## src/rtl/gpr_access_arbiter.sv

```systemverilog
// ---------------------------------------------------------------------------
// gpr_access_arbiter
//
// Shares the single GPR read/write port between two requesters: port 0
// (CPU control unit) and port 1 (debug/loader).  Contested requests are
// granted round-robin.  Each transaction takes three cycles:
//   IDLE  -> the request is sampled and a port is granted
//   ISSUE -> exactly one GPR strobe is high (none for a rejected write)
//   DONE  -> one-cycle ack (and err) to the granted port
// Writes to register index 15 (flags, owned by GPR) are rejected with err.
//
// Ports
//   clk_i, rst_i                 clock, synchronous active-high reset
//   req0_i/req1_i                request, held until the matching ack
//   wr0_i/wr1_i                  1 = write, 0 = read
//   addr0_i/addr1_i              GPR address, three REG_W index fields
//   wdata0_i/wdata1_i            write data
//   ack0_o/ack1_o                one-cycle completion pulse
//   err0_o/err1_o                one-cycle pulse with ack: flags write rejected
//   rdata_o                      captured read result, shared by both ports
//   busy_o                       high whenever the FSM is not in IDLE
//   gpr_address_in_o             GPR write address
//   gpr_address_out_o            GPR read address
//   gpr_data_in_o                GPR write data
//   gpr_data_out_i               GPR read data (sum of three registers)
//   GPR_rd_o/GPR_wr_o            registered GPR strobes, high only in ISSUE
// ---------------------------------------------------------------------------
module gpr_access_arbiter #(
    parameter int DATA_W = 14,
    parameter int ADDR_W = 12,
    parameter int REG_W  = 4
) (
    input  logic              clk_i,
    input  logic              rst_i,
    input  logic              req0_i,
    input  logic              req1_i,
    input  logic              wr0_i,
    input  logic              wr1_i,
    input  logic [ADDR_W-1:0] addr0_i,
    input  logic [ADDR_W-1:0] addr1_i,
    input  logic [DATA_W-1:0] wdata0_i,
    input  logic [DATA_W-1:0] wdata1_i,
    output logic              ack0_o,
    output logic              ack1_o,
    output logic              err0_o,
    output logic              err1_o,
    output logic [DATA_W-1:0] rdata_o,
    output logic              busy_o,
    output logic [ADDR_W-1:0] gpr_address_in_o,
    output logic [ADDR_W-1:0] gpr_address_out_o,
    output logic [DATA_W-1:0] gpr_data_in_o,
    input  logic [DATA_W-1:0] gpr_data_out_i,
    output logic              GPR_rd_o,
    output logic              GPR_wr_o
);

    typedef enum logic [1:0] {
        IDLE  = 2'd0,
        ISSUE = 2'd1,
        DONE  = 2'd2
    } state_t;

    localparam logic [REG_W-1:0] FLAGS_IDX = {REG_W{1'b1}};

    state_t              state_q, state_d;
    logic                prio_q, prio_d;
    logic                gntPort_q, gntPort_d;
    logic                isRead_q, isRead_d;
    logic                reject_q, reject_d;
    logic [DATA_W-1:0]   rdata_q, rdata_d;
    logic                ack0_q, ack0_d;
    logic                ack1_q, ack1_d;
    logic                err0_q, err0_d;
    logic                err1_q, err1_d;
    logic                gprRd_q, gprRd_d;
    logic                gprWr_q, gprWr_d;
    logic [ADDR_W-1:0]   gprAddrIn_q, gprAddrIn_d;
    logic [ADDR_W-1:0]   gprAddrOut_q, gprAddrOut_d;
    logic [DATA_W-1:0]   gprDataIn_q, gprDataIn_d;

    logic                anyReq;
    logic                grantPort;
    logic                selWr;
    logic [ADDR_W-1:0]   selAddr;
    logic [DATA_W-1:0]   selWdata;
    logic                selFlags;
    logic                take;

    // State register plus every registered output; reset returns the FSM to
    // IDLE and clears all outputs, so an in-flight transaction is dropped
    // without an ack.
    always_ff @(posedge clk_i) begin
        if (rst_i) begin
            state_q      <= IDLE;
            prio_q       <= 1'b0;
            gntPort_q    <= 1'b0;
            isRead_q     <= 1'b0;
            reject_q     <= 1'b0;
            rdata_q      <= '0;
            ack0_q       <= 1'b0;
            ack1_q       <= 1'b0;
            err0_q       <= 1'b0;
            err1_q       <= 1'b0;
            gprRd_q      <= 1'b0;
            gprWr_q      <= 1'b0;
            gprAddrIn_q  <= '0;
            gprAddrOut_q <= '0;
            gprDataIn_q  <= '0;
        end else begin
            state_q      <= state_d;
            prio_q       <= prio_d;
            gntPort_q    <= gntPort_d;
            isRead_q     <= isRead_d;
            reject_q     <= reject_d;
            rdata_q      <= rdata_d;
            ack0_q       <= ack0_d;
            ack1_q       <= ack1_d;
            err0_q       <= err0_d;
            err1_q       <= err1_d;
            gprRd_q      <= gprRd_d;
            gprWr_q      <= gprWr_d;
            gprAddrIn_q  <= gprAddrIn_d;
            gprAddrOut_q <= gprAddrOut_d;
            gprDataIn_q  <= gprDataIn_d;
        end
    end

    // Next-state logic: a fixed three-cycle walk once any request is seen.
    always_comb begin
        state_d = state_q;
        unique case (state_q)
            IDLE:    if (req0_i || req1_i) state_d = ISSUE;
            ISSUE:   state_d = DONE;
            DONE:    state_d = IDLE;
            default: state_d = IDLE;
        endcase
    end

    // Arbitration: a lone requester wins; when both ask, prio names the
    // winner.  The strobes and GPR buses are computed here from the granted
    // request so that they are already registered when ISSUE begins.
    always_comb begin
        anyReq    = req0_i || req1_i;
        grantPort = (req0_i && req1_i) ? prio_q : req1_i;
        selWr     = grantPort ? wr1_i    : wr0_i;
        selAddr   = grantPort ? addr1_i  : addr0_i;
        selWdata  = grantPort ? wdata1_i : wdata0_i;
        selFlags  = (selAddr[ADDR_W-1 -: REG_W] == FLAGS_IDX);
        take      = (state_q == IDLE) && anyReq;
    end

    // Output logic: strobes, ack and err are single-cycle pulses and default
    // low; the GPR buses, rdata and the latched grant hold their values.
    always_comb begin
        prio_d       = prio_q;
        gntPort_d    = gntPort_q;
        isRead_d     = isRead_q;
        reject_d     = reject_q;
        rdata_d      = rdata_q;
        ack0_d       = 1'b0;
        ack1_d       = 1'b0;
        err0_d       = 1'b0;
        err1_d       = 1'b0;
        gprRd_d      = 1'b0;
        gprWr_d      = 1'b0;
        gprAddrIn_d  = gprAddrIn_q;
        gprAddrOut_d = gprAddrOut_q;
        gprDataIn_d  = gprDataIn_q;

        if (take) begin
            gntPort_d = grantPort;
            isRead_d  = !selWr;
            reject_d  = selWr && selFlags;
            // The winner always loses the next contested round.
            prio_d    = !grantPort;
            if (!selWr) begin
                gprRd_d      = 1'b1;
                gprAddrOut_d = selAddr;
            end else if (!selFlags) begin
                gprWr_d     = 1'b1;
                gprAddrIn_d = selAddr;
                gprDataIn_d = selWdata;
            end
        end

        // End of ISSUE: capture the read result and raise the DONE pulses.
        if (state_q == ISSUE) begin
            if (isRead_q) begin
                rdata_d = gpr_data_out_i;
            end
            ack0_d = !gntPort_q;
            ack1_d = gntPort_q;
            err0_d = !gntPort_q && reject_q;
            err1_d = gntPort_q && reject_q;
        end
    end

    assign busy_o            = (state_q != IDLE);
    assign ack0_o            = ack0_q;
    assign ack1_o            = ack1_q;
    assign err0_o            = err0_q;
    assign err1_o            = err1_q;
    assign rdata_o           = rdata_q;
    assign GPR_rd_o          = gprRd_q;
    assign GPR_wr_o          = gprWr_q;
    assign gpr_address_in_o  = gprAddrIn_q;
    assign gpr_address_out_o = gprAddrOut_q;
    assign gpr_data_in_o     = gprDataIn_q;

endmodule

```

## config.mk

```make
export PLATFORM = asap7
export DESIGN_NAME = gpr_access_arbiter
export DESIGN_NICKNAME = d
export VERILOG_FILES = /design/src/rtl/gpr_access_arbiter.sv
export SDC_FILE = /design/constraint.sdc
export NUM_CORES = 1
export LEC_CHECK = 0
export BUFFER_PORTS_ARGS = -buffer_cell BUFx2_ASAP7_75t_R
export CAP_MARGIN = 20
export CORE_ASPECT_RATIO = 2
export CORE_MARGIN = 1
export CORE_UTILIZATION = 51
export CORNER = TC
export DETAILED_ROUTE_END_ITERATION = 12
export PLACE_DENSITY = 0.82
export RECOVER_POWER = 50
export SLEW_MARGIN = 20
export SYNTH_ARGS = -nofsm -noshare
export SYNTH_HDL_FRONTEND = slang
export SYNTH_SLANG_ARGS = --single-unit
```

## constraint.sdc

```tcl
# times in ps, capacitances in fF
create_clock -name clk_i -period 365 [get_ports clk_i]
set_input_delay 73 -clock clk_i [delete_from_list [all_inputs] [get_ports clk_i]]
set_output_delay 73 -clock clk_i [all_outputs]
set_load 2 [all_outputs]
```

==> results of run 1 <==
## report_power, final
| part | internal, uW | total [uW] | switching, uW |
|---|---|---|---|
| clock | 83.3 | 155 | 71.3 |
| sequential | 234 | 246 | 12.3 |
| combinational | 59.4 | 127 | 68.0 |
| total | 376 | 528 | 152 |
## cell type report
type | count | area share, %
clock inverters | 1 | 0.1266
inverters | 65 | 4.962
well taps | 96 | 4.861
multi-input cells | 179 | 37.49
clock buffers | 15 | 2.962
repair buffers | 135 | 17.19
flip-flops and latches | 64 | 32.41
## stage by stage
stage | hold WS [ps] | std cells | cell area (um2) | util, %
finish | 41.60 | 555 | 57.59 | 67.45
global placement | 53.07 | 539 | 55.83 | 65.39
CTS | 39.76 | 555 | 57.61 | 67.47
floorplan | 51.38 | 330 | 45.05 | -
detailed placement | 53.23 | 539 | 55.83 | 65.39
global route | 38.24 | 555 | 57.59 | 67.45
## layout by cell type (no fill, tap or decap), types with 2 or more instances in the layout
cell / netlist / routed
AND2x2: 30 / 30
AND3x1: 15 / 15
AND4x1: 2 / 2
AO21x1: 6 / 6
AOI211x1: 34 / 34
AOI21x1: 16 / 16
AOI221x1: 14 / 14
BUFx10: 0 / 2
BUFx2: 15 / 133
BUFx3: 5 / 4
BUFx4: 0 / 9
BUFx4f: 0 / 2
DFFHQNx1: 64 / 64
INVx1: 64 / 64
NAND2x1: 17 / 17
NOR2x1: 5 / 5
OA211x2: 16 / 16
OA21x2: 15 / 15
OR3x1: 4 / 4
## kinds of logic (layout without fill, tap and decap cells)
kind of cell	count (synthesis)	count (layout)
flops	64	64
simple gates	75	75
buf+inv	87	216
compound gates	104	104
## worst paths after layout
kind                                     startpoint                  end
worst max-delay path                         prio_q     gpr_data_in_o[1]
worst min register to register  gpr_address_in_o[8]  gpr_address_in_o[8]
worst max register to register               prio_q     gpr_data_in_o[1]
worst min-delay path              gpr_data_out_i[5]           rdata_o[5]
## critical path, delay by kind of cell, from the launching register on
| family | cells | cell delay, ps |
|---|---|---|
| and+or+nand+nor | 2 | 53 |
| buffers and inverters | 2 | 74 |
| AOI/OAI and AO/OA | 3 | 78 |
| DFF | 1 | 68 |
## Yosys cell counts, types with 5 or more instances
cell type	number	area share, %
DFFHQNx1	64	41
INVx1	64	6.2
AOI211x1	34	13
AND2x2	30	5.8
NAND2x1	17	3.3
AOI21x1	16	4.1
OA211x2	16	4.1
AND3x1	15	2.9
BUFx2	15	2.4
OA21x2	15	3.4
AOI221x1	14	6.3
AO21x1	6	1.2
BUFx3	5	0.97
NOR2x1	5	0.97
## state kept, by name (all words and copies together) (netlist names), 2 cells and up
register           cells
rdata_o               14
gpr_address_out_o     12
gpr_data_in_o         14
gpr_address_in_o      12
state_q                2
## routing by layer
metal | share of wire [%] | track usage (%)
M2 | 31 | 15.96
M7 | 0 | 0
M4 | 9.3 | 4.421
M3 | 53 | 21.84
M5 | 6.1 | 4.592
M6 | 0 | 0
==> impl_metrics.toml, run 1 <==
[run_status]
status = "complete, no violations"

[floorplan]
initial_core_util_pct = 52.77
rows = 48
die_area_um2 = 132.2
die_w_um = 8.645
fp.dieH_um = 15.29
ios = 131
core_area_um2 = 85.38

[run]
cap_violations = 0

[yosys]
yosys_warnings = 1
synth_comb_area_leader = "compound AO/OA/AOI/OAI gates"
synthSimpleGateAreaFrac_pct = 14.76
synthCells = 330
synthAdderAreaFrac_pct = 0
syn_nets = 402
synth_compound_area_share_pct = 33.17
netlist_area_um2 = 45.05
synth.avg_cell_area_um2 = 0.1365
synth_cell_types = 24
ys_async_sr_fraction_pct = 0
synth_xor_area_share_pct = 0
ys_seq_area_share_pct = 41.42
synth_top_flop_cell = "DFFHQNx1"
synth_seq_cells = 64

[worst_setup_path]
crit_fanout = 14
crit_path_end_kind = "register"
start_kind = "register"
regToRegSetupSlack_ps = 71
crit_arrival_ps = 338
reg2reg_depth = 7
crit_type = "register to register"
cp.required_ps = 409
cpMaxStageDelayCell = "DFFHQNx1"
crit_top_cell = "BUFx3"
cpPeakStageDelay_ps = 68
crit_chain = "NAND2x1 -> BUFx3 -> AND3x1 -> AO21x2 -> BUFx3 -> AOI211x1 -> AOI221x1"

[detailed_routing]
drt-m2-wl_um = 315
wirelength_um = 1015
viasPerCell = 6.074
wire_per_inst_um = 1.829
drt_pass1_iterations = 4
wl_m4_um = 94
drt_iter0_markers = 47
num_vias = 3371
post-route-drc-count = 0
ant_nets = 0
wl_m3_um = 543

[timing]
tightest_slew_ps = 120.7
fin_tns_setup_ps = 0
rsz0062_at_grt = "no"
finalWorstSetupSlack_ps = 71.22
fin_skew_ps = 3.905
period_needed_ps = 293.8
slew_violations = 0
fin_crit_sh_pct = 80.49
hold_violations = 0
fmaxAchievable_mhz = 3404
max_slew_margin_pct = 62.28
setup_viol = 0

[final_layout]
multiInputGateArea_um2 = 21.59
n_antenna_cell = 0
fill_cells = 459
area_growth_syn_to_layout_pct = 27.83
num-nets-final = 526
layout-drive-gt1-share_pct = 47.06
area.sequential_um2 = 18.66

[clock_tree]
cts_setup_buffers = 0
cts_made_buffers = 9
cts_root_buf = "BUFx4"
htree_levels = 3
clk_pin_slew_ps = 21
clock_sinks = 64
cts_tree = "done"
hold_buffers = 0
cts_resized = 0
clockBufferDepth = 2
clock_latency_ps = 61

[grt]
grt_pass1_vias = 3439
grt_pass1_wl_um = 1593
grt_util_all_layers_pct = 9.640
gr-total-overflow = 0
grt_max_degree = 29

[placement]
gp_congestion = 0.5634
io_buffers = 130
pre_cts_slack_ps = 31.00
hpwl_um = 811.7

[pwr]
ir_drop_mv = 2.427
fin_total_pwr_uw = 528.0
power_leakage_uw = 0.04588
power.density_nw_per_um2 = 9168

[min_path]
min_path_type = "primary input to register"
hold-path-cell-count = 2
Note: power is estimated with default switching activity, not from simulation.
==> run 2, diff against run 1 <==
--- a/config.mk
+++ b/config.mk
@@ -5,11 +5,12 @@
 export SDC_FILE = /design/constraint.sdc
 export NUM_CORES = 1
 export LEC_CHECK = 0
+export ABC_AREA = 1
 export BUFFER_PORTS_ARGS = -buffer_cell BUFx2_ASAP7_75t_R
 export CAP_MARGIN = 20
 export CORE_ASPECT_RATIO = 2
 export CORE_MARGIN = 1
-export CORE_UTILIZATION = 51
+export CORE_UTILIZATION = 52
 export CORNER = TC
 export DETAILED_ROUTE_END_ITERATION = 12
 export PLACE_DENSITY = 0.82
==> constraint.sdc (replaced) <==
# times in ps, capacitances in fF
create_clock -name clk_i -period 285 [get_ports clk_i]
set_input_delay 57 -clock clk_i [delete_from_list [all_inputs] [get_ports clk_i]]
set_output_delay 57 -clock clk_i [all_outputs]
set_load 2 [all_outputs]
==> impl_metrics.toml, run 2 <==
[detailed_routing]
num_vias = 3507
ant_nets = 0
wirelength_um = 996
viasPerCell = 5.488
post-route-drc-count = 0
drt_iter0_markers = 19
drt_pass1_iterations = 4
wire_per_inst_um = 1.559

[run_status]
status = "complete, no violations"

[yosys]
synthCells = 392
netlist_top_cells_area = "DFFHQNx1 38%, OAI21x1 9.8%, INVx1 7.3%"
synth_top_flop_cell = "DFFHQNx1"
post-synth-top-area-fraction_pct = 38.17
synthMostInstantiatedCell = "INVx1"
yosys_warnings = 1
synth_cell_types = 21
netlist_area_um2 = 48.89
ys_top_cells_by_count = "82 x INVx1, 64 x DFFHQNx1, 41 x OAI21x1, 29 x AND3x1, 29 x NAND2x1"
ys_async_sr_fraction_pct = 0
syn_nets = 464
yosys.area.top_type = "DFFHQNx1"
ys_seq_area_share_pct = 38.17
synth.avg_cell_area_um2 = 0.1247
synth_seq_cells = 64

[floorplan]
initial_core_util_pct = 53.22
core_area_um2 = 91.85
fp.dieH_um = 15.71
ios = 131
die_w_um = 8.856
die_area_um2 = 139.1
rows = 50

[clock_tree]
cts_made_buffers = 9
clockBufferDepth = 2
htree_levels = 3
hold_buffers = 0
clock_latency_ps = 61
cts_tree = "done"
clk_pin_slew_ps = 21
cts_root_buf = "BUFx4"
cts_setup_buffers = 0
cts_resized = 0
clock_sinks = 64

[timing]
tightest_slew_ps = 119.5
finalWorstSetupSlack_ps = 10.26
rsz0062_at_grt = "no"
setup_viol = 0
hold_violations = 0
max_slew_margin_pct = 62.66
fin_tns_setup_ps = 0
fin_skew_ps = 3.585
fin_crit_sh_pct = 96.40
fmaxAchievable_mhz = 3640
slew_violations = 0
period_needed_ps = 274.7

[final_layout]
area_growth_syn_to_layout_pct = 29.29
num-nets-final = 607
fin_util_pct = 68.81
final_cell_mix = "136 x BUFx2, 81 x INVx1, 64 x DFFHQNx1, 41 x OAI21x1"
fill_cells = 497
final_common_cell = "BUFx2"
n_antenna_cell = 0
layout-drive-gt1-share_pct = 45.27
design_area_um2 = 63.20

[placement]
dpl_cell_area_um2 = 61.70
hpwl_um = 841
io_buffers = 130
gp_congestion = 0.5321
pre_cts_slack_ps = -1.209

[worst_setup_path]
cpMaxStageDelayCell = "DFFHQNx1"
crit_chain = "NAND2x2 -> BUFx6f -> NAND3x1 -> NAND2x1 -> NAND2x1 -> OAI21x1 -> BUFx3 -> AND2x2 -> NOR2x2"
start_kind = "register"
cpPeakStageDelay_ps = 67
crit_path_end_kind = "register"
cp.required_ps = 334
crit_buf_inv = 2
crit_arrival_ps = 324
crit_fanout = 17
cp_top_family = "simple AND/OR/NAND/NOR gates"
crit_type = "register to register"
crit_top_cell = "NAND2x1"

[run]
cap_violations = 0

[pwr]
power_leakage_uw = 0.05362
power.density_nw_per_um2 = 11340
ir_drop_mv = 2.952

[grt]
gr-total-overflow = 0
grt_util_all_layers_pct = 9.198
grt_pass1_wl_um = 1605
grt_pass1_vias = 3813
grt_max_degree = 35

[min_path]
min_path_type = "primary input to register"
run 2: changes by cell type after synthesis, sizes merged, moves of 3 or more:
cell and delta:
OAI21 +40, AOI211 -33, NOR2 +22, INV +20, AO21 +16, NAND2 +16
OA21 -15, AND3 +14, AOI221 -14, NAND3 +6, AND2 -5, OR3 -4
BUF +3
run 2: per-stage QoR:
step | hold WS, ps | std cells | total power [uW]
floorplan | 51.42 | 392 | 489.0
global placement | 52.84 | 624 | 546.2
detailed placement | 53.25 | 624 | 549.0
CTS | 14.02 | 639 | 722.6
global route | 13.05 | 639 | 739.0
finish | 16.23 | 639 | 716.6
run 2: cell type report:
class | instances | area (um2) | area share [%]
Inverter | 85 | 3.820 | 6.044
Sequential cell | 64 | 18.66 | 29.53
Clock inverter | 2 | 0.1458 | 0.2307
Clock buffer | 13 | 1.429 | 2.261
Multi-Input combinational cell | 218 | 24.06 | 38.06
Timing Repair Buffer | 157 | 12.17 | 19.26
Tap cell | 100 | 2.916 | 4.614
run 2: kinds of logic after synthesis:
logic type | synth area share [%]
AO/OA/AOI/OAI | 21.89
buffers and inverters | 12.62
flip-flops | 38.17
AND/OR/NAND/NOR | 27.32
run 2: power by group:
| group | total [uW] | internal, uW | switching (uW) |
|---|---|---|---|
| logic | 221 | 105 | 117 |
| registers | 315 | 300 | 14.5 |
| clock network | 181 | 90.1 | 90.4 |
run 2: worst register-to-register path, stage by stage, from the launching register on:
cell      delay (ps)
DFFHQNx1          67
NAND2x2           18
BUFx6f            25
NAND3x1           14
NAND2x1           15
NAND2x1           20
OAI21x1           16
BUFx3             39
AND2x2            39
NOR2x2            10
run 2: final timing paths:
kind	from	end	slack, ps	cells past startpoint
worst max-delay path	prio_q	gpr_data_in_o[7]	10	9
worst min-delay path	rst_i	gntPort_q	16	2
worst max register to register	prio_q	gpr_data_in_o[7]	10	9
worst min register to register	gpr_address_out_o[0]	gpr_address_out_o[0]	53	1
run 2: routing by layer:
metal  GRT usage [%]  routed length [um]  vias to the layer above
M1                 -                   -                     1502
M2             13.93                 286                     1747
M3             21.02                 529                      183
M4             4.643                  99                       75
M5             4.907                  80                        0
M6                 0                   0                        0
M7                 0                   0                        -
==> run 3, diff against run 2 <==
--- a/config.mk
+++ b/config.mk
@@ -19,3 +19,4 @@
 export SYNTH_ARGS = -nofsm -noshare
 export SYNTH_HDL_FRONTEND = slang
 export SYNTH_SLANG_ARGS = --single-unit
+export TNS_END_PERCENT = 30
==> constraint.sdc (replaced) <==
# times in ps, capacitances in fF
create_clock -name clk_i -period 285 [get_ports clk_i]
set_input_delay 71.25 -clock clk_i [delete_from_list [all_inputs] [get_ports clk_i]]
set_output_delay 71.25 -clock clk_i [all_outputs]
set_load 2 [all_outputs]
==> impl_metrics.toml, run 3 (synthesis gave the netlist of run 2 again) <==
[run_status]
status = "complete, no violations"

[floorplan]
rows = 50
initial_core_util_pct = 53.22
core_area_um2 = 91.85
die_area_um2 = 139.1
die_w_um = 8.856
ios = 131
fp.dieH_um = 15.71

[final_layout]
area.sequential_um2 = 18.66
fill_cells = 493
layout-drive-gt1-share_pct = 45.59
multiInputGateArea_um2 = 24.06
final_cell_mix = "135 x BUFx2, 82 x INVx1, 64 x DFFHQNx1, 41 x OAI21x1"
num-nets-final = 611
area_growth_syn_to_layout_pct = 31.31
final_common_cell = "BUFx2"
n_antenna_cell = 0
stdcell_count = 644
fin_util_pct = 69.89

[worst_setup_path]
startpoint = "prio_q"
endpoint = "gpr_address_in_o[3]"
reg2reg_from = "prio_q"
start_kind = "register"
crit_fanout = 26
crit_type = "register to register"
cpPeakStageDelay_ps = 67
regToRegSetupSlack_ps = 13
worst_r2r_endpoint = "gpr_address_in_o[3]"
crit_path_end_kind = "register"
cpMaxStageDelayCell = "DFFHQNx1"
crit_chain = "NAND2x2 -> BUFx6f -> NAND3x1 -> NAND2x1 -> NAND2x1 -> OAI21x1 -> BUFx10 -> OAI21x1 -> NOR2x2"
reg2reg_depth = 9
crit_arrival_ps = 320
cp.required_ps = 333

[min_path]
min_path_type = "primary input to register"
hp-start = "rst_i"

[grt]
m2_usage_pct = 14.63
grt_max_degree = 29
gr-total-overflow = 0
m4_usage_pct = 4.614
grt_util_all_layers_pct = 9.530
grt_pass1_wl_um = 1678
m3_usage_pct = 21.40
grt_pass1_vias = 3873
grt-busiest-layer = "M3"

[timing]
fin_skew_ps = 3.326
hold_violations = 0
setup_viol = 0
max_slew_margin_pct = 54.42
slew_violations = 0
holdWs_ps = 30.12
period_needed_ps = 271.7
fin_crit_sh_pct = 95.32
finalWorstSetupSlack_ps = 13.34
tightest_slew_ps = 145.9
rsz0062_at_grt = "no"
fmaxAchievable_mhz = 3681

[detailed_routing]
viasPerCell = 5.713
wirelength_um = 1034
wire_per_inst_um = 1.606
drt_pass1_iterations = 4
drt_iter0_markers = 15
num_vias = 3679
ant_nets = 0
post-route-drc-count = 0

[placement]
gp_congestion = 0.5418
dp.cells = 628
io_buffers = 130
pre_cts_slack_ps = -10.16
hpwl_um = 873.7

[clock_tree]
clock_latency_ps = 61
clock_sinks = 64
hold_buffers = 0
cts_made_buffers = 9
cts_resized = 0
htree_levels = 3
cts_root_buf = "BUFx4"
cts_setup_buffers = 0
cts_tree = "done"
clockBufferDepth = 2
clk_pin_slew_ps = 20

[pwr]
power.density_nw_per_um2 = 11710
ir_drop_mv = 2.852
power_leakage_uw = 0.05522

[run]
cap_violations = 0
run 3: cell types whose count changed in the layout (fill, tap and decap cells not counted), sizes merged:
cell / change
BUF: +7
INV: -2
run 3: routing by layer:
metal	vias to the layer above	wire, um
M5	0	93
M2	1870	285
M6	0	0
M1	1512	-
M4	85	108
M3	212	547
M7	-	0
run 3: worst min path at each step:
stage	endpoint	cells past startpoint	slack (ps)
3_3_place_gp	gpr_address_out_o[5]	1	53
6_report	gntPort_q	2	30
3_5_place_dp	gpr_address_out_o[8]	1	53
4_1_cts	gntPort_q	2	29
2_1_floorplan	gpr_address_in_o[10]	1	51
5_1_grt	gntPort_q	2	27
run 3: where the power goes:
group	internal [uW]	leakage (uW)	switching (uW)
Combinational	109	0.0385	118
Sequential	300	0.0143	14.7
Clock	118	0.00237	92.0
run 3: stage by stage:
| step | TNS (ps) | power [uW] | instance area [um2] |
|---|---|---|---|
| floorplan | 0 | 489.6 | 49.03 |
| global placement | -139.7 | 551.2 | 62.37 |
| detailed placement | -199.5 | 554.8 | 62.37 |
| CTS | 0 | 756.6 | 64.28 |
| global route | 0 | 772.2 | 64.20 |
| finish | 0 | 751.6 | 64.20 |
run 3: layout make-up:
type,count,share of cell area (%)
Clock buffer,16,2.975
Sequential cell,64,29.07
Multi-Input combinational cell,218,37.47
Tap cell,100,4.542
Inverter,85,5.973
Timing Repair Buffer,161,19.96
run 3: worst max-delay path, delay by kind of cell (launching register included):
family                 cells  cell delay [ps]
buffers and inverters      2               60
and+or+nand+nor            5               83
DFF                        1               67
AOI/OAI and AO/OA          2               40
